The PDK used here is IHP SG13G2 with a modified .lib file: the timing, capacitance and power values were changed, while the .lef, .gds and wire RC files are unchanged. All results below are for the modified .lib, and differ from what the original PDK gives.

File: src/rtl/alu_input_sequencer.sv
// Captures operand A, operand B and opcode from switches on successive debounced button presses.
// Capture lands DB_CYCLES+2 edges after the button is first sampled high; i_clr overrides any press.
module alu_input_sequencer #(
  parameter int NB_DATA   = 6,
  parameter int NB_OP     = 6,
  parameter int DB_CYCLES = 1_000_000
) (
  input  logic               i_clk,
  input  logic               i_rst,
  input  logic [NB_DATA-1:0] i_sw,
  input  logic               i_btn,
  input  logic               i_clr,
  output logic [NB_DATA-1:0] o_data_a,
  output logic [NB_DATA-1:0] o_data_b,
  output logic [NB_OP-1:0]   o_op,
  output logic [1:0]         o_state,
  output logic               o_valid,
  output logic               o_start
);

  localparam int CNT_W = $clog2(DB_CYCLES);
  localparam logic [CNT_W-1:0] CNT_LAST = CNT_W'(DB_CYCLES - 1);

  typedef enum logic [1:0] {
    S_A    = 2'b00,
    S_B    = 2'b01,
    S_OP   = 2'b10,
    S_SHOW = 2'b11
  } state_e;

  logic             sync1_q, sync2_q;
  logic [CNT_W-1:0] cnt_q, cnt_d;
  logic             deb_q, deb_d;
  logic             deb_prev_q;
  logic             press;

  state_e             state_q, state_d;
  logic [NB_DATA-1:0] data_a_q, data_a_d;
  logic [NB_DATA-1:0] data_b_q, data_b_d;
  logic [NB_OP-1:0]   op_q, op_d;
  logic               start_q, start_d;
  logic [NB_OP-1:0]   sw_op;

  // Opcode is taken from the low switch bits, or zero-padded when wider than the switches.
  if (NB_OP <= NB_DATA) begin : g_op_trunc
    assign sw_op = i_sw[NB_OP-1:0];
  end else begin : g_op_ext
    assign sw_op = {{(NB_OP - NB_DATA){1'b0}}, i_sw};
  end

  always_comb begin
    cnt_d = '0;
    deb_d = deb_q;
    if (sync2_q != deb_q) begin
      if (cnt_q == CNT_LAST) begin
        deb_d = sync2_q;
      end else begin
        cnt_d = cnt_q + 1'b1;
      end
    end
  end

  // Press is a registered rising edge of the debounced level, so release does nothing.
  assign press = deb_q & ~deb_prev_q;

  always_ff @(posedge i_clk or posedge i_rst) begin
    if (i_rst) begin
      sync1_q    <= 1'b0;
      sync2_q    <= 1'b0;
      cnt_q      <= '0;
      deb_q      <= 1'b0;
      deb_prev_q <= 1'b0;
    end else begin
      sync1_q    <= i_btn;
      sync2_q    <= sync1_q;
      cnt_q      <= cnt_d;
      deb_q      <= deb_d;
      deb_prev_q <= deb_q;
    end
  end

  always_comb begin
    state_d  = state_q;
    data_a_d = data_a_q;
    data_b_d = data_b_q;
    op_d     = op_q;
    start_d  = 1'b0;
    if (i_clr) begin
      state_d  = S_A;
      data_a_d = '0;
      data_b_d = '0;
      op_d     = '0;
    end else if (press) begin
      case (state_q)
        S_A: begin
          data_a_d = i_sw;
          state_d  = S_B;
        end
        S_B: begin
          data_b_d = i_sw;
          state_d  = S_OP;
        end
        S_OP: begin
          op_d    = sw_op;
          state_d = S_SHOW;
          start_d = 1'b1;
        end
        default: state_d = S_A;
      endcase
    end
  end

  always_ff @(posedge i_clk or posedge i_rst) begin
    if (i_rst) begin
      state_q  <= S_A;
      data_a_q <= '0;
      data_b_q <= '0;
      op_q     <= '0;
      start_q  <= 1'b0;
    end else begin
      state_q  <= state_d;
      data_a_q <= data_a_d;
      data_b_q <= data_b_d;
      op_q     <= op_d;
      start_q  <= start_d;
    end
  end

  assign o_data_a = data_a_q;
  assign o_data_b = data_b_q;
  assign o_op     = op_q;
  assign o_state  = state_q;
  assign o_valid  = (state_q == S_SHOW);
  assign o_start  = start_q;

endmodule

File: config.mk
export PLATFORM = ihp-sg13g2
export DESIGN_NAME = alu_input_sequencer
export DESIGN_NICKNAME = d
export VERILOG_FILES = /design/src/rtl/alu_input_sequencer.sv
export SDC_FILE = /design/constraint.sdc
export NUM_CORES = 1
export LEC_CHECK = 0
export ABC_AREA = 1
export BUFFER_PORTS_ARGS = -buffer_cell sg13g2_buf_2
export CAP_MARGIN = 10
export CORE_MARGIN = 18
export CORE_UTILIZATION = 55
export CTS_BUF_LIST = sg13g2_buf_4 sg13g2_buf_8 sg13g2_buf_16
export DETAILED_ROUTE_END_ITERATION = 12
export LIB_FILES = /design/modified/sg13g2_stdcell_typ_1p20V_25C.lib
export PLACE_DENSITY = 0.8
export SLEW_MARGIN = 0
export SYNTH_ARGS = -nofsm -noshare
export SYNTH_HDL_FRONTEND = slang
export SYNTH_SLANG_ARGS = --single-unit
File: constraint.sdc
create_clock -name i_clk -period 1 [get_ports i_clk]
set_input_delay 0.1 -clock i_clk [delete_from_list [all_inputs] [get_ports i_clk]]
set_output_delay 0.1 -clock i_clk [all_outputs]
set_load 0.03 [all_outputs]
File: ihp-sg13g2_excerpts/config.mk
# From ihp-sg13g2/config.mk (excerpt)
# A value set with ?= is a default, which the design's own settings replace.
export DONT_USE_CELLS += \
sg13g2_lgcp_1 \
sg13g2_sighold \
sg13g2_slgcp_1 \
sg13g2_dfrbp_2
export MIN_ROUTING_LAYER    ?= Metal2
export MAX_ROUTING_LAYER    ?= Metal5
File: ihp-sg13g2_excerpts/tech.lef
# From ihp-sg13g2/lef/sg13g2_tech.lef (excerpt)
LAYER Metal2
  TYPE ROUTING ;
  DIRECTION VERTICAL ;
  PITCH 0.48 ;
  WIDTH 0.20 ;
END Metal2
LAYER Metal3
  TYPE ROUTING ;
  DIRECTION HORIZONTAL ;
  PITCH 0.42 ;
  WIDTH 0.20 ;
END Metal3
LAYER Metal4
  TYPE ROUTING ;
  DIRECTION VERTICAL ;
  PITCH 0.48 ;
  WIDTH 0.20 ;
END Metal4
LAYER Metal5
  TYPE ROUTING ;
  DIRECTION HORIZONTAL ;
  PITCH 0.42 ;
  WIDTH 0.20 ;
END Metal5
# From ihp-sg13g2/lef/sg13g2_stdcell.lef (excerpt)
SITE CoreSite
  CLASS CORE ;
  SIZE 0.48 BY 3.78 ;
END CoreSite
File: ihp-sg13g2_excerpts/setRC.tcl
# From ihp-sg13g2/setRC.tcl (excerpt)
# Resistance in kohm and capacitance in pF, per um of wire. Final timing uses extracted values instead.
set_layer_rc -layer Metal2 -resistance 2.53519E-03 -capacitance 1.69121E-04
set_layer_rc -layer Metal3 -resistance 1.54329E-03 -capacitance 1.82832E-04
set_layer_rc -layer Metal4 -resistance 6.31424E-04 -capacitance 1.66454E-04
set_layer_rc -layer Metal5 -resistance 6.84051E-04 -capacitance 8.57431E-05
set_wire_rc -signal -resistance 2.07259E-03 -capacitance 1.73072E-04
set_wire_rc -clock -resistance 2.48603E-03 -capacitance 1.44812E-04
File: ihp-sg13g2_excerpts/modified/cells.lib
/* Modified .lib (not the original IHP SG13G2 values) */
/* Excerpt of the modified library that the flow read. It holds, for a selection of cell families,
   the type with the most total area after synthesis of run 1. Some cells of the worst setup path
   after synthesis of run 1 are included. Delay tables are given for some arcs of that path, cut to
   the rows and columns near its slews and loads. The other tables are samples, cut to their first
   index points. Everything else is left out. */
/* /design/modified/sg13g2_stdcell_typ_1p20V_25C.lib (modified) */
library (sg13g2_stdcell_typ_1p20V_25C) {
  delay_model : table_lookup;
  capacitive_load_unit (1,pf);
  leakage_power_unit : "1pW";
  time_unit : "1ns";
  voltage_unit : "1V";
  nom_voltage : 1.2;
  power_lut_template (POWER_7x7ds1) {
    variable_1 : input_transition_time;
    variable_2 : total_output_net_capacitance;
  }
  lu_table_template (TIMING_DELAY_7x7ds1) {
    variable_1 : input_net_transition;
    variable_2 : total_output_net_capacitance;
  }
  power_lut_template (passive_POWER_7x1ds1) {
    variable_1 : input_transition_time;
  }
  cell (sg13g2_a21o_1) {
    area : 12.7008;
    cell_leakage_power : 139.3;
    pin (X) {
      direction : "output";
      function : "((A1*A2)+B1)";
      max_capacitance : 0.3;
      timing () {
        related_pin : "A1";
        timing_sense : positive_unate;
        timing_type : combinational;
        cell_rise (TIMING_DELAY_7x7ds1) {
          index_1 ("0.0186, 0.0966, 0.174");
          index_2 ("0.001, 0.0234");
          values ( \
            "0.0710765, 0.133285", \
            "0.102646, 0.164964", \
            "0.125019, 0.188325" \
          );
        }
      }
    }
    pin (A1) {
      direction : "input";
      capacitance : 0.00244582;
    }
    pin (A2) {
      direction : "input";
      capacitance : 0.00252661;
    }
    pin (B1) {
      direction : "input";
      capacitance : 0.00236847;
    }
  }
  cell (sg13g2_buf_1) {
    area : 7.2576;
    cell_leakage_power : 87.1504;
    pin (X) {
      direction : "output";
      function : "A";
      max_capacitance : 0.3;
      timing () {
        related_pin : "A";
        timing_sense : positive_unate;
        timing_type : combinational;
        cell_rise (TIMING_DELAY_7x7ds1) {
          index_1 ("0.0186, 0.0966");
          index_2 ("0.001, 0.0234");
          values ( \
            "0.0402577, 0.0934052", \
            "0.0672092, 0.120875" \
          );
        }
      }
    }
    pin (A) {
      direction : "input";
      capacitance : 0.00176544;
    }
  }
  cell (sg13g2_dfrbpq_1) {
    area : 48.9888;
    cell_leakage_power : 331.835;
    pin (Q) {
      direction : "output";
      function : "IQ";
      max_capacitance : 0.3;
      timing () {
        related_pin : "CLK";
        timing_sense : non_unate;
        timing_type : rising_edge;
        cell_rise (TIMING_DELAY_7x7ds1) {
          index_1 ("0.0186, 0.0966, 0.174");
          index_2 ("0.001, 0.0234");
          values ( \
            "0.153186, 0.217125", \
            "0.190005, 0.254508", \
            "0.215161, 0.279545" \
          );
        }
      }
    }
    pin (CLK) {
      direction : "input";
      capacitance : 0.00182799;
      internal_power () {
        rise_power (passive_POWER_7x1ds1) {
          index_1 ("0.0186, 0.0966");
          values ( \
            "0.0106049, 0.0102341" \
          );
        }
      }
    }
    pin (D) {
      direction : "input";
      capacitance : 0.000936949;
    }
    pin (RESET_B) {
      direction : "input";
      capacitance : 0.0033572;
    }
    ff (IQ,IQN) {
      clear : "RESET_B'";
      clocked_on : "CLK";
      next_state : "D";
    }
  }
  cell (sg13g2_inv_1) {
    area : 5.4432;
    cell_leakage_power : 34.6518;
    pin (Y) {
      direction : "output";
      function : "!(A)";
      max_capacitance : 0.3;
      timing () {
        related_pin : "A";
        timing_sense : negative_unate;
        timing_type : combinational;
        cell_rise (TIMING_DELAY_7x7ds1) {
          index_1 ("0.0186, 0.0966");
          index_2 ("0.001, 0.0234, 0.039");
          values ( \
            "0.0168631, 0.0696155, 0.105072", \
            "0.0326634, 0.104451, 0.14132" \
          );
        }
      }
    }
    pin (A) {
      direction : "input";
      capacitance : 0.00200722;
    }
  }
  cell (sg13g2_mux2_1) {
    area : 18.144;
    cell_leakage_power : 110.853;
    pin (X) {
      direction : "output";
      function : "(!S*A0)+(S*A1)";
      max_capacitance : 0.3;
      timing () {
        related_pin : "A0";
        timing_sense : positive_unate;
        timing_type : combinational;
        cell_rise (TIMING_DELAY_7x7ds1) {
          index_1 ("0.0186, 0.0966");
          index_2 ("0.001, 0.0234, 0.039");
          values ( \
            "0.104202, 0.197346, 0.255893", \
            "0.151042, 0.244625, 0.3033" \
          );
        }
      }
      internal_power () {
        related_pin : "S";
        rise_power (POWER_7x7ds1) {
          index_1 ("0.0186, 0.0966");
          index_2 ("0.001, 0.0234, 0.039");
          values ( \
            "0.00825986, 0.00860621, 0.00863123", \
            "0.00817674, 0.00850552, 0.00855867" \
          );
        }
      }
    }
    pin (A0) {
      direction : "input";
      capacitance : 0.00228005;
    }
    pin (A1) {
      direction : "input";
      capacitance : 0.00236538;
    }
    pin (S) {
      direction : "input";
      capacitance : 0.00414125;
    }
  }
  cell (sg13g2_nand2_1) {
    area : 7.2576;
    cell_leakage_power : 41.4353;
    pin (Y) {
      direction : "output";
      function : "!(A*B)";
      max_capacitance : 0.3;
      timing () {
        related_pin : "A";
        timing_sense : negative_unate;
        timing_type : combinational;
        cell_rise (TIMING_DELAY_7x7ds1) {
          index_1 ("0.0186, 0.0966, 0.174");
          index_2 ("0.001, 0.0234");
          values ( \
            "0.016357, 0.0625394", \
            "0.031468, 0.0932494", \
            "0.0390091, 0.117582" \
          );
        }
      }
    }
    pin (A) {
      direction : "input";
      capacitance : 0.00207787;
    }
    pin (B) {
      direction : "input";
      capacitance : 0.00214425;
    }
  }
  cell (sg13g2_nand3_1) {
    area : 9.072;
    pin (Y) {
      direction : "output";
      function : "!(A*B*C)";
      max_capacitance : 0.3;
      timing () {
        related_pin : "C";
        timing_sense : negative_unate;
        timing_type : combinational;
        cell_fall (TIMING_DELAY_7x7ds1) {
          index_1 ("0.0186, 0.0966, 0.174");
          index_2 ("0.001, 0.0234");
          values ( \
            "0.0411488, 0.138609", \
            "0.0596829, 0.161109", \
            "0.0719201, 0.180132" \
          );
        }
      }
    }
    pin (A) {
      direction : "input";
      capacitance : 0.00207343;
    }
    pin (B) {
      direction : "input";
      capacitance : 0.00216683;
    }
    pin (C) {
      direction : "input";
      capacitance : 0.002145;
    }
  }
  cell (sg13g2_nand4_1) {
    area : 10.8864;
    pin (Y) {
      direction : "output";
      function : "!(A*B*C*D)";
      max_capacitance : 0.3;
      timing () {
        related_pin : "A";
        timing_sense : negative_unate;
        timing_type : combinational;
        cell_fall (TIMING_DELAY_7x7ds1) {
          index_1 ("0.0186, 0.0966");
          index_2 ("0.001, 0.0234, 0.039");
          values ( \
            "0.0411424, 0.170071, 0.258275", \
            "0.0599643, 0.194041, 0.282575" \
          );
        }
      }
    }
    pin (A) {
      direction : "input";
      capacitance : 0.00206714;
    }
    pin (B) {
      direction : "input";
      capacitance : 0.00216744;
    }
    pin (C) {
      direction : "input";
      capacitance : 0.00218093;
    }
    pin (D) {
      direction : "input";
      capacitance : 0.00215952;
    }
  }
  cell (sg13g2_nor2_1) {
    area : 7.2576;
    cell_leakage_power : 47.2664;
    pin (Y) {
      direction : "output";
      function : "!(A+B)";
      max_capacitance : 0.3;
      internal_power () {
        related_pin : "B";
        rise_power (POWER_7x7ds1) {
          index_1 ("0.0186, 0.0966");
          index_2 ("0.001, 0.0234, 0.039");
          values ( \
            "0.00171762, 0.00203889, 0.00204082", \
            "0.00165348, 0.00184412, 0.00187143" \
          );
        }
      }
    }
    pin (A) {
      direction : "input";
      capacitance : 0.00206766;
    }
    pin (B) {
      direction : "input";
      capacitance : 0.00198496;
    }
  }
  cell (sg13g2_nor2b_2) {
    area : 12.7008;
    pin (Y) {
      direction : "output";
      function : "!(A+!B_N)";
      max_capacitance : 0.6;
      timing () {
        related_pin : "B_N";
        timing_sense : positive_unate;
        timing_type : combinational;
        cell_rise (TIMING_DELAY_7x7ds1) {
          index_1 ("0.0186, 0.0966");
          index_2 ("0.001, 0.0468");
          values ( \
            "0.0612747, 0.166906", \
            "0.0909355, 0.196659" \
          );
        }
      }
    }
    pin (A) {
      direction : "input";
      capacitance : 0.00385672;
    }
    pin (B_N) {
      direction : "input";
      capacitance : 0.00182272;
    }
  }
  cell (sg13g2_nor3_2) {
    area : 16.3296;
    pin (Y) {
      direction : "output";
      function : "!(A+B+C)";
      max_capacitance : 0.6;
      timing () {
        related_pin : "C";
        timing_sense : negative_unate;
        timing_type : combinational;
        cell_rise (TIMING_DELAY_7x7ds1) {
          index_1 ("0.0186, 0.0966");
          index_2 ("0.001, 0.0468");
          values ( \
            "0.0361124, 0.19775", \
            "0.0542314, 0.220614" \
          );
        }
      }
    }
    pin (A) {
      direction : "input";
      capacitance : 0.00391659;
    }
    pin (B) {
      direction : "input";
      capacitance : 0.00391122;
    }
    pin (C) {
      direction : "input";
      capacitance : 0.00378886;
    }
  }
  cell (sg13g2_o21ai_1) {
    area : 9.072;
    cell_leakage_power : 100.046;
    pin (Y) {
      direction : "output";
      function : "!((A1+A2)*B1)";
      max_capacitance : 0.3;
      timing () {
        related_pin : "A1";
        timing_sense : negative_unate;
        timing_type : combinational;
        cell_rise (TIMING_DELAY_7x7ds1) {
          index_1 ("0.0186, 0.0966");
          index_2 ("0.001, 0.0234, 0.039");
          values ( \
            "0.0755309, 0.252699, 0.374012", \
            "0.107744, 0.289316, 0.410949" \
          );
        }
      }
    }
    pin (A1) {
      direction : "input";
      capacitance : 0.00323669;
    }
    pin (A2) {
      direction : "input";
      capacitance : 0.00320698;
    }
    pin (B1) {
      direction : "input";
      capacitance : 0.00308124;
    }
  }
  cell (sg13g2_xor2_1) {
    area : 14.5152;
    cell_leakage_power : 112.738;
    pin (X) {
      direction : "output";
      function : "(A^B)";
      max_capacitance : 0.3;
      timing () {
        related_pin : "A";
        timing_sense : non_unate;
        timing_type : combinational;
        cell_rise (TIMING_DELAY_7x7ds1) {
          index_1 ("0.0186, 0.0966");
          index_2 ("0.001, 0.0234, 0.039");
          values ( \
            "0.073995, 0.24024, 0.354102", \
            "0.110048, 0.281946, 0.396178" \
          );
        }
      }
    }
    pin (A) {
      direction : "input";
      capacitance : 0.0042515;
    }
    pin (B) {
      direction : "input";
      capacitance : 0.00380035;
    }
  }
}
Results with the modified .lib:
# ---- Cells and area after synthesis of run 1, for the excerpt's cell types
# lib_cell count total_area_um2
set synth_cells_by_type {}
lappend synth_cells_by_type {dfrbpq_1 45 2204.5}
lappend synth_cells_by_type {mux2_1 13 235.9}
lappend synth_cells_by_type {nor2_1 29 210.5}
lappend synth_cells_by_type {inv_1 24 130.6}
lappend synth_cells_by_type {nand2_1 15 108.9}
lappend synth_cells_by_type {nor3_2 6 98.0}
lappend synth_cells_by_type {nand4_1 8 87.1}
lappend synth_cells_by_type {o21ai_1 5 45.4}
lappend synth_cells_by_type {a21o_1 2 25.4}
lappend synth_cells_by_type {nor2b_2 2 25.4}
lappend synth_cells_by_type {nand3_1 2 18.1}
lappend synth_cells_by_type {buf_1 2 14.5}
lappend synth_cells_by_type {xor2_1 1 14.5}
lappend synth_cells_by_type {{types not in the excerpt (7)} 34 315.7}
lappend synth_cells_by_type {{all cells} 188 3534.5}

# ---- Cell delays on the worst setup path before layout of run 1
# OpenSTA, ideal clock, no wires.
dict set report synth_path_start {
  kind {register to register}
  launch_clock_arrival_ns 0.0000
}
# lib_cell arc edges in_slew_ns fanout load_cap_pF cell_delay_ns out_arrival_ns
set synth_arcs {}
lappend synth_arcs {dfrbpq_1 CLK->Q rise->rise 0.0000 3 0.0074 0.1627 0.1627}
lappend synth_arcs {nand3_1 C->Y rise->fall 0.0409 2 0.0056 0.0667 0.2294}
lappend synth_arcs {nor3_2 C->Y fall->rise 0.0535 3 0.0061 0.0626 0.2920}
lappend synth_arcs {nand4_1 A->Y rise->fall 0.0622 2 0.0056 0.0788 0.3708}
lappend synth_arcs {nor3_2 C->Y fall->rise 0.0750 3 0.0061 0.0678 0.4386}
lappend synth_arcs {nand4_1 A->Y rise->fall 0.0648 3 0.0076 0.0910 0.5296}
lappend synth_arcs {nor3_2 C->Y fall->rise 0.0895 4 0.0103 0.0862 0.6158}
lappend synth_arcs {nand4_1 A->Y rise->fall 0.0853 2 0.0040 0.0752 0.6910}
lappend synth_arcs {nand2_1 A->Y fall->rise 0.0656 1 0.0018 0.0276 0.7185}
lappend synth_arcs {nor2b_2 B_N->Y rise->rise 0.0202 1 0.0009 0.0617 0.7802}
dict set report synth_capture {
  arrival_ns 0.7802
  required_ns 0.8872
  path_slack_ns 0.1069
}

Results with the modified .lib:
==> results of run 1 <==
area by class of cell:
type                            instances  area share [%]
Timing Repair Buffer                   62            12.3
Clock buffer                            9            3.07
Sequential cell                        45            51.9
Inverter                               24            3.15
Multi-Input combinational cell        117            29.3
Clock inverter                          3           0.383
per-layer routing:
layer / share of wire [%] / track usage (%) / vias to the layer above
Metal1: - / - / 797
Metal2: 55 / 15.3 / 655
Metal3: 41 / 9.25 / 42
Metal4: 3.4 / 0 / 0
Metal5: 0 / 0 / -
cells in the mapped netlist (all sizes together):
master / number
nor2: 30
inv: 24
nand2b: 1
buf: 2
mux2: 13
o21ai: 5
a21oi: 2
nor3: 23
dfrbpq: 45
nand3: 2
a21o: 2
nor2b: 12
nor4: 2
nand2: 16
xor2: 1
nand4: 8
metrics by stage:
stage,instances,worst slack (ns)
after floorplan,188,0.107
after global placement,233,0.0496
after detailed placement,233,0.0120
after CTS,245,0.00807
after global routing,260,-0.169
final,260,-0.0623
cell families after synthesis:
group                  Yosys count  synth area share [%]
AND/OR/NAND/NOR                 94                  23.9
flip-flops                      45                  62.4
buffers and inverters           26                  4.11
multiplexers                    13                  6.67
AO/OA/AOI/OAI                    9                  2.52
XOR/XNOR                         1                 0.411
sequential cells by signal, summed over array words and instances, names as in the netlist:
register / cells
deb_prev_q: 1
sync2_q: 1
deb_q: 1
o_state: 2
o_start: 1
o_data_a: 6
o_data_b: 6
cnt_q: 20
sync1_q: 1
o_op: 6
power groups by stage:
stage	Sequential (W)	Clock [W]	Combinational [W]
global route	0.00242	0.000699	0.000202
CTS	0.00242	0.000621	0.000181
finish	0.00242	0.000599	0.000183
floorplan	0.00248	0	0.0000644
global placement	0.00244	0	0.000179
detailed placement	0.00244	0	0.000181
how the worst min path moves through the flow:
stage          startpoint                   to  cells past startpoint  slack [ns]
5_1_grt           i_sw[1]  o_op[1]$_DFFE_PP0P_                      2        0.09
3_3_place_gp        i_btn    sync1_q$_DFF_PP0_                      1        0.18
6_report          i_sw[2]  o_op[2]$_DFFE_PP0P_                      2        0.10
2_1_floorplan       i_btn    sync1_q$_DFF_PP0_                      0        0.13
3_5_place_dp        i_btn    sync1_q$_DFF_PP0_                      1        0.18
4_1_cts             i_btn    sync1_q$_DFF_PP0_                      1       0.005
critical path, delay by kind of cell, from the launching register on:
kind	cells	cell delay (ns)
DFF	1	0.19
and+or+nand+nor	9	0.72
buffers and inverters	1	0.06
repair_timing:
item | 4_1_cts | 5_1_grt
setup endpoints to repair | 0 | 12
gates resized for setup | 0 | 20
setup buffers | 0 | 19
endpoints found under the hold margin | 0 | 1
hold buffers | 0 | 1
==> summary.txt, run 1 <==
Clocking
  – Root Buffer: buf_4
  – Clock Sinks: 45
  – TritonCTS Buffers: 9
  – CTS tree: done
  – Worst-path clk slew: 0.03 ns
  – Clock buffer depth: 2
  – Worst skew pair latency: 0.16 ns
  – H-tree Lvls: 3

Finish
  – Fillers: 265
  – Share of cells above drive strength 1: 27.7%
  – Nets: 269
  – Commonest cells after routing, fill and taps aside: dfrbpq_1, buf_2, buf_1
  – Post-route core utilization: 70.7%
  – Final Instance Area: 0.00426 mm2
  – Most common cell after layout, fill and taps aside: dfrbpq_1
  – Register area: 0.00221 mm2
  – Area of the multi-input gates: 0.00125 mm2
  – Area Growth Syn to Fin: 20.5%
  – Antenna fix cells: 0

Power and ir drop
  – Sw Ratio: 13.1%
  – Leak pwr: 98.1 nW
  – Power Density: 752 mW/mm2
  – Total Power: 0.00320 W
  – P_sw: 0.000418 W
  – Worst vdd ir: 4740 uV
  – Logic pwr share: 5.7%
  – Internal power: 0.00278 W
  – Sequential share of power: 75.6%
  – Clock power share: 18.7%

Timing
  – Pins over their fanout limit: 0
  – Clock skew: 0.00266 ns
  – Fin crit share: 106%
  – Worst setup slack after layout: -0.0623 ns
  – Final hold viol count: 0
  – FMAX: 941 MHz
  – Worst-Margin Slew: 0.247 ns
  – Max Transition Viols Final: 0
  – Tmin final: 1.06 ns
  – Setup TNS: -0.208 ns
  – Worst slew margin: 90.2%
  – RSZ-0062 raised after global routing: true
  – Final setup viols: 4
  – Hold WS: 0.101 ns

Detailed routing
  – Drt pass-1 iters: 4
  – Routed len/inst: 21.8 um
  – Residual DRC: 0
  – Vias/cell: 5.75
  – Vias: 1,494
  – WL Metal4: 193 um
  – Detail Route Metal3 WL: 2350 um
  – Initial drt markers: 83
  – Post-route ant nets: 0
  – Routed Metal2 length: 3130 um
  – Routed WL: 5680 um

Critical path
  – R2R Setup Slk: -0.06 ns
  – RR Startpoint: cnt_q[2]$_DFF_PP0_
  – Crit path kind: register to register
  – Setup crit end kind: register
  – Critical Path Start Type: register
  – Worst endpoint required time: 1.05 ns
  – CP Cell Sequence: nand3_1, nor3_2, nand4_1, nor3_2, nand4_1, nor3_2, nand2_2, nor2_2, buf_1, nor3_2
  – Most frequent CP cell: nor3_2
  – Setup crit end: cnt_q[17]$_DFF_PP0_
  – Critical Path Max Stage Delay: 0.19 ns
  – Crit Path Max Fanout: 3
  – Reg2reg end: cnt_q[17]$_DFF_PP0_
  – Critical path arrival: 1.12 ns
  – Slowest cell on crit path: dfrbpq_2
  – FF-to-FF path depth: 10
  – Worst Setup SP: cnt_q[2]$_DFF_PP0_

Logic synthesis
  – Mapped cell area: 0.00353 mm2
  – Synthesized area per cell: 18.8 um2
  – Synth Register Bits: 45
  – Yosys Warn Count: 1
  – Synth Instances: 188
  – Post-synth top area cell: dfrbpq_1
  – Post-synth top area share: 62.4%
  – Syn_nets: 198
  – Post-synth cell types: 20
  – Leading post-synthesis cells by cell area: dfrbpq_1, mux2_1, nor2_1
  – Register area share after synthesis: 62.4%

Global routing
  – Vias in the first global route: 1,515
  – Initial antenna violation count: 0
  – Global-route wire length before repair: 9010 um
  – Largest net degree at the start of global routing: 9
  – GRT Util Overall: 5.94%
  – Grt ovf: 0

Floorplanning
  – Initial Utilization: 58.7%
  – DIE AREA: 0.0135 mm2
  – Top-Level Pins: 32
  – Core area: 0.00602 mm2
  – Rows: 20
  – Die width: 116 um
  – Die H: 116 um
  – Tap cells: 0

Place
  – RePlAce Congestion: 0.491
  – DP Wirelength: 4180 um
  – Placed Area: 0.00392 mm2
  – PortBufs: 31

Status
  – Status: finished, violations left
  – Failing checks: setup timing

Run
  – Max Cap Violations: 0

Hold path
  – Hold Path Class: input port to register
(Power assumes the default switching activity.)
==> run 2: changes to the inputs <==
--- a/config.mk
+++ b/config.mk
@@ -14,6 +14,7 @@
 export DETAILED_ROUTE_END_ITERATION = 12
 export LIB_FILES = /design/modified/sg13g2_stdcell_typ_1p20V_25C.lib
 export PLACE_DENSITY = 0.8
+export REMOVE_ABC_BUFFERS = 1
 export SLEW_MARGIN = 0
 export SYNTH_ARGS = -nofsm -noshare
 export SYNTH_HDL_FRONTEND = slang
Results with the modified .lib:
==> run 2 against run 1 <==
- the flow still finishes with violations (setup timing)
- setup slack improved by 0.0036 ns
- clock skew about the same
- non-clock buffer count decreased by 8
- critical path depth decreased by 1
- final area decreased by 2.6%
- register-to-register slack about the same
- flip-flop and latch count unchanged
- highest routed layer unchanged
==> summary.txt, run 2 (same netlist as run 1, synthesis figures left out) <==
Finish
  – Biggest register: cnt_q
  – Post-route core utilization: 68.9% (-1.9 points)
  – Most common cell after layout, fill and taps aside: dfrbpq_1
  – Area Growth Syn to Fin: 17.4%
  – Finished Layout Cells: 252 (-3.1%)
  – Commonest cells after routing, fill and taps aside: dfrbpq_1, buf_2, nor2_1
  – Antenna fix cells: 0 (unchanged)
  – Max reg flops: 20 (unchanged)
  – Share of cells above drive strength 1: 22.6% (-5.1 points)
  – Nets: 261 (-3.0%)
  – Final Instance Area: 0.00415 mm2 (-2.6%)

Critical path
  – Crit Path Max Fanout: 3 (unchanged)
  – Setup crit end kind: register
  – Slowest cell on crit path: dfrbpq_1
  – Critical Path Start Type: register
  – Crit path buffers/inverters: 0 (-1)
  – Crit path kind: register to register
  – Worst Setup SP: cnt_q[2]$_DFF_PP0_
  – CP Cell Sequence: nand3_1, nor3_2, nand4_1, nor3_2, nand4_1, nor3_2, nand4_1, nand2_1, nor2b_2
  – Critical Path Max Stage Delay: 0.18 ns (about the same)
  – Worst endpoint required time: 1.06 ns (about the same)
  – RR Startpoint: cnt_q[2]$_DFF_PP0_
  – Critical path arrival: 1.12 ns (about the same)
  – Cell family with most CP delay: simple AND/OR/NAND/NOR gates

Place
  – Dpl cells: 233 (unchanged)
  – RePlAce Congestion: 0.504 (+2.5%)
  – DP Worst Slack: -0.0138 ns (-0.0258 ns)
  – DP Wirelength: 4090 um (-2.1%)
  – PortBufs: 31 (unchanged)
  – Placed Area: 0.00392 mm2 (unchanged)

Global routing
  – Largest net degree at the start of global routing: 9 (unchanged)
  – Grt ovf: 0 (unchanged)
  – Vias in the first global route: 1,514 (-0.066%)
  – Global-route wire length before repair: 8840 um (-1.9%)
  – GRT Util Overall: 5.95% (+0.0075 points)
  – Initial antenna violation count: 0 (unchanged)

Detailed routing
  – Post-route ant nets: 0 (unchanged)
  – Routed len/inst: 21.8 um (about the same)
  – Initial drt markers: 109 (+31%)
  – Vias: 1,431 (-4.2%)
  – Residual DRC: 0 (unchanged)
  – Drt pass-1 iters: 4 (unchanged)
  – Routed WL: 5500 um (-3.1%)
  – Vias/cell: 5.68 (-1.2%)

Status
  – Status: finished, violations left
  – Failing checks: setup timing

Power and ir drop
  – Power Density: 773 mW/mm2 (+2.8%)
  – Worst vdd ir: 8440 uV (+78%)
  – Leak pwr: 101 nW (+2.8%)

Hold path
  – Hold Crit Start: i_clr
  – Hold Path Class: input port to register

Timing
  – Final setup viols: 5 (+1)
  – Worst slew margin: 94.0% (+3.9 points)
  – Fin crit share: 106% (-0.36 points)
  – Hold WS: 0.0654 ns (-0.0351 ns)
  – Worst setup slack after layout: -0.0587 ns (+0.00356 ns)
  – FMAX: 945 MHz (+0.34%)
  – Clock skew: 0.00302 ns (+0.000361 ns)
  – RSZ-0062 raised after global routing: true
  – Max Transition Viols Final: 0 (unchanged)
  – Worst-Margin Slew: 0.150 ns (-0.0967 ns)
  – Pins over their fanout limit: 0 (unchanged)
  – Final hold viol count: 0 (unchanged)
  – Tmin final: 1.06 ns (-0.00356 ns)

Floorplanning
  – Die width: 116 um (unchanged)
  – Initial Utilization: 58.7% (unchanged)
  – Die H: 116 um (unchanged)
  – Top-Level Pins: 32 (unchanged)
  – Core area: 0.00602 mm2 (unchanged)
  – DIE AREA: 0.0135 mm2 (unchanged)
  – Tap cells: 0 (unchanged)
  – Rows: 20 (unchanged)

Clocking
  – Clock buffer depth: 2 (unchanged)
  – H-tree Lvls: 3 (unchanged)
  – CTS tree: done
  – Worst-path clk slew: 0.03 ns (about the same)
  – Worst skew pair latency: 0.17 ns (about the same)
  – Clock Sinks: 45 (unchanged)
  – TritonCTS Buffers: 9 (unchanged)
  – Root Buffer: buf_4

Run
  – Max Cap Violations: 0 (unchanged)
## run 2: layout make-up
type                            count  area (um2)
Sequential cell                    45        2210
Fill cell                         277        1880
Multi-Input combinational cell    117        1200
Timing Repair Buffer               54         461
Clock buffer                        9         131
Inverter                           24         131
Clock inverter                      3        16.3
## run 2: layer usage
metal   wire (um)  vias up  track usage (%)
Metal5          0        -                0
Metal4        117        0                0
Metal3       2530       22             9.90
Metal1          -      782                -
Metal2       2850      627             14.5
## run 2: where the power goes
part           internal, W  switching [W]
registers          0.00240      0.0000166
logic            0.0000737       0.000108
clock network     0.000306       0.000299
total              0.00278       0.000423
## run 2: path summary, 6_finish.rpt
kind | depth (start not counted) | slack, ns | end
min in group asynchronous | 3 | 0.25 | cnt_q[19]$_DFF_PP0_
hold / removal | 2 | 0.07 | o_state[1]$_DFFE_PP0P_
setup reg to reg | 9 | -0.06 | cnt_q[19]$_DFF_PP0_
setup / recovery | 9 | -0.06 | cnt_q[19]$_DFF_PP0_
hold reg to reg | 0 | 0.19 | sync2_q$_DFF_PP0_
max in group asynchronous | 4 | 0.55 | cnt_q[11]$_DFF_PP0_
## run 2: timing repair
| action | 4_1_cts | 5_1_grt |
|---|---|---|
| pin swaps | 0 | 2 |
| endpoints found under the hold margin | 0 | 1 |
| cloned | 0 | 0 |
| gates resized for setup | 0 | 5 |
| hold buffers | 0 | 1 |
| setup buffers | 2 | 5 |
| endpoints found under the setup margin | 3 | 8 |
## run 2: per-stage QoR
step,setup TNS [ns],total power (W)
floorplan,0,0.00254
global placement,0,0.00262
detailed placement,-0.0188,0.00262
CTS,0,0.00322
global route,-0.903,0.00332
finish,-0.238,0.00320
==> run 3: changes to the inputs <==
--- a/config.mk
+++ b/config.mk
@@ -14,6 +14,7 @@
 export DETAILED_ROUTE_END_ITERATION = 12
 export LIB_FILES = /design/modified/sg13g2_stdcell_typ_1p20V_25C.lib
 export PLACE_DENSITY = 0.8
+export RECOVER_POWER = 100
 export REMOVE_ABC_BUFFERS = 1
 export SLEW_MARGIN = 0
 export SYNTH_ARGS = -nofsm -noshare
Results with the modified .lib:
==> run 3 against run 2 <==
- the run still ends with setup timing unresolved
- final area fell by 1.1%
- non-clock buffer count unchanged
- die area unchanged
- register-to-register slack about the same
- clock power down 0.7%
- setup slack improved by 0.0039 ns
- fmax increased by 0.37%
- global-route usage unchanged
- hold slack improved by 0.00080 ns
- sequential share of layout area up 0.61 points
- critical path type unchanged
- largest cell class unchanged
- highest routed layer unchanged
==> summary.txt, run 3 (same netlist as run 1, synthesis figures left out) <==
Finish
  – Finished Layout Cells: 252 (unchanged)
  – Final Instance Area: 0.00410 mm2 (-1.1%)
  – Antenna fix cells: 0 (unchanged)
  – Post-route core utilization: 68.1% (-0.78 points)
  – Area of the multi-input gates: 0.00120 mm2 (-0.30%)
  – Max reg flops: 20 (unchanged)
  – Share of cells above drive strength 1: 12.7% (-9.9 points)
  – Commonest cells after routing, fill and taps aside: dfrbpq_1, buf_1, nor2_1
  – Area Growth Syn to Fin: 16.0%
  – Biggest register: cnt_q
  – Fillers: 291 (+5.1%)
  – Nets: 261 (unchanged)
  – Register area: 0.00221 mm2 (unchanged)

Clocking
  – Clock buffer depth: 2 (unchanged)
  – Worst skew pair latency: 0.17 ns (about the same)
  – Root Buffer: buf_4
  – CTS tree: done
  – Worst-path clk slew: 0.03 ns (about the same)
  – H-tree Lvls: 3 (unchanged)
  – Clock Sinks: 45 (unchanged)
  – TritonCTS Buffers: 9 (unchanged)

Floorplanning
  – Top-Level Pins: 32 (unchanged)
  – DIE AREA: 0.0135 mm2 (unchanged)
  – Rows: 20 (unchanged)
  – Tap cells: 0 (unchanged)
  – Core area: 0.00602 mm2 (unchanged)
  – Initial Utilization: 58.7% (unchanged)
  – Die width: 116 um (unchanged)
  – Die H: 116 um (unchanged)

Critical path
  – Crit Path Max Fanout: 3 (unchanged)
  – Worst endpoint required time: 1.06 ns (about the same)
  – Critical path arrival: 1.11 ns (about the same)
  – Worst Setup SP: cnt_q[2]$_DFF_PP0_
  – WP depth: 9 (unchanged)
  – Slowest cell on crit path: dfrbpq_1
  – Crit path buffers/inverters: 0 (unchanged)
  – Reg2reg end: cnt_q[19]$_DFF_PP0_
  – R2R Setup Slk: -0.05 ns (about the same)
  – CP Cell Sequence: nand3_1, nor3_2, nand4_1, nor3_2, nand4_1, nor3_2, nand4_1, nand2_1, nor2b_2
  – Critical Path Max Stage Delay: 0.18 ns (about the same)
  – Critical Path Start Type: register
  – Setup crit end: cnt_q[19]$_DFF_PP0_
  – Setup crit end kind: register
  – RR Startpoint: cnt_q[2]$_DFF_PP0_
  – FF-to-FF path depth: 9 (unchanged)
  – Crit path kind: register to register
  – Cell family with most CP delay: simple AND/OR/NAND/NOR gates

Place
  – Placed Area: 0.00392 mm2 (unchanged)
  – RePlAce Congestion: 0.504 (unchanged)
  – PortBufs: 31 (unchanged)
  – Dpl cells: 233 (unchanged)
  – DP Wirelength: 4090 um (unchanged)

Global routing
  – Largest net degree at the start of global routing: 9 (unchanged)
  – Grt ovf: 0 (unchanged)
  – Initial antenna violation count: 0 (unchanged)
  – Global-route wire length before repair: 8840 um (unchanged)
  – GRT Util Overall: 5.95% (unchanged)
  – Vias in the first global route: 1,514 (unchanged)

Timing
  – Worst setup slack after layout: -0.0548 ns (+0.00391 ns)
  – FMAX: 948 MHz (+0.37%)
  – Pins over their fanout limit: 0 (unchanged)
  – Final hold viol count: 0 (unchanged)
  – Clock skew: 0.00247 ns (-0.000546 ns)
  – RSZ-0062 raised after global routing: true
  – Worst slew margin: 93.7% (-0.28 points)
  – Tmin final: 1.05 ns (-0.00391 ns)
  – Worst-Margin Slew: 0.157 ns (+0.00700 ns)
  – Final setup viols: 5 (unchanged)
  – Max Transition Viols Final: 0 (unchanged)
  – Hold WS: 0.0662 ns (+0.000800 ns)
  – Fin crit share: 105% (-0.39 points)

Power and ir drop
  – Total Power: 0.00319 W (-0.46%)
  – Worst vdd ir: 6060 uV (-28%)
  – Power Density: 778 mW/mm2 (+0.69%)
  – Leak pwr: 100 nW (-0.40%)

Detailed routing
  – Vias/cell: 5.67 (-0.14%)
  – Drt pass-1 iters: 4 (unchanged)
  – Routed WL: 5510 um (+0.16%)
  – Routed len/inst: 21.9 um (+0.16%)
  – Initial drt markers: 96 (-12%)
  – Vias: 1,429 (-0.14%)
  – Post-route ant nets: 0 (unchanged)
  – Residual DRC: 0 (unchanged)

Run
  – Max Cap Violations: 0 (unchanged)

Hold path
  – Hold Path Class: input port to register

Status
  – Failing checks: setup timing
  – Status: finished, violations left
==> run 3: what timing repair did <==
item,4_1_cts,5_1_grt
hold buffers,0,1
resized for setup,0,5
setup endpoints to repair,3,8
cloned,0,0
pin swaps,0,2
endpoints found under the hold margin,0,1
setup buffers,2,5
==> run 3: worst register-to-register path: cells and delay by family, from the launching register on <==
kind          cells  stage delay, ns
flops             1            0.18
simple gates      9            0.76
==> run 3: report_power, final <==
part	total, W	switching (W)	internal [W]
Sequential	0.00242	0.0000159	0.00240
Clock	0.000601	0.000295	0.000306
Combinational	0.000171	0.000107	0.0000639
==> run 3: how the worst min path moves through the flow <==
| stage | start | to | slack [ns] | cells past startpoint |
|---|---|---|---|---|
| finish | i_clr | o_state[1]$_DFFE_PP0P_ | 0.07 | 2 |
| global route | i_clr | o_state[1]$_DFFE_PP0P_ | 0.06 | 2 |
| CTS | i_btn | sync1_q$_DFF_PP0_ | 0.002 | 1 |
| detailed placement | i_btn | sync1_q$_DFF_PP0_ | 0.18 | 1 |
| global placement | i_btn | sync1_q$_DFF_PP0_ | 0.18 | 1 |
| floorplan | i_btn | sync1_q$_DFF_PP0_ | 0.13 | 0 |
==> run 3: final cells by class <==
type                       instances  share of cell area (%)
sequential                        45                    53.8
multi-input combinational        117                    29.2
timing repair buffer              54                    10.2
clock buffer                       9                    3.19
inverter                          24                    3.19
clock inverter                     3                   0.398
==> run 3: metrics by stage <==
step | worst slack [ns] | setup TNS [ns]
finish | -0.0548 | -0.210
global route | -0.179 | -1.11
CTS | 0.00348 | 0
detailed placement | -0.0138 | -0.0188
global placement | 0.00878 | 0
floorplan | 0.107 | 0
==> run 3: routing by layer <==
| metal | global-route usage [%] | wire [um] |
|---|---|---|
| Metal2 | 14.5 | 2890 |
| Metal3 | 9.90 | 2560 |
| Metal5 | 0 | 0 |
| Metal4 | 0 | 54 |
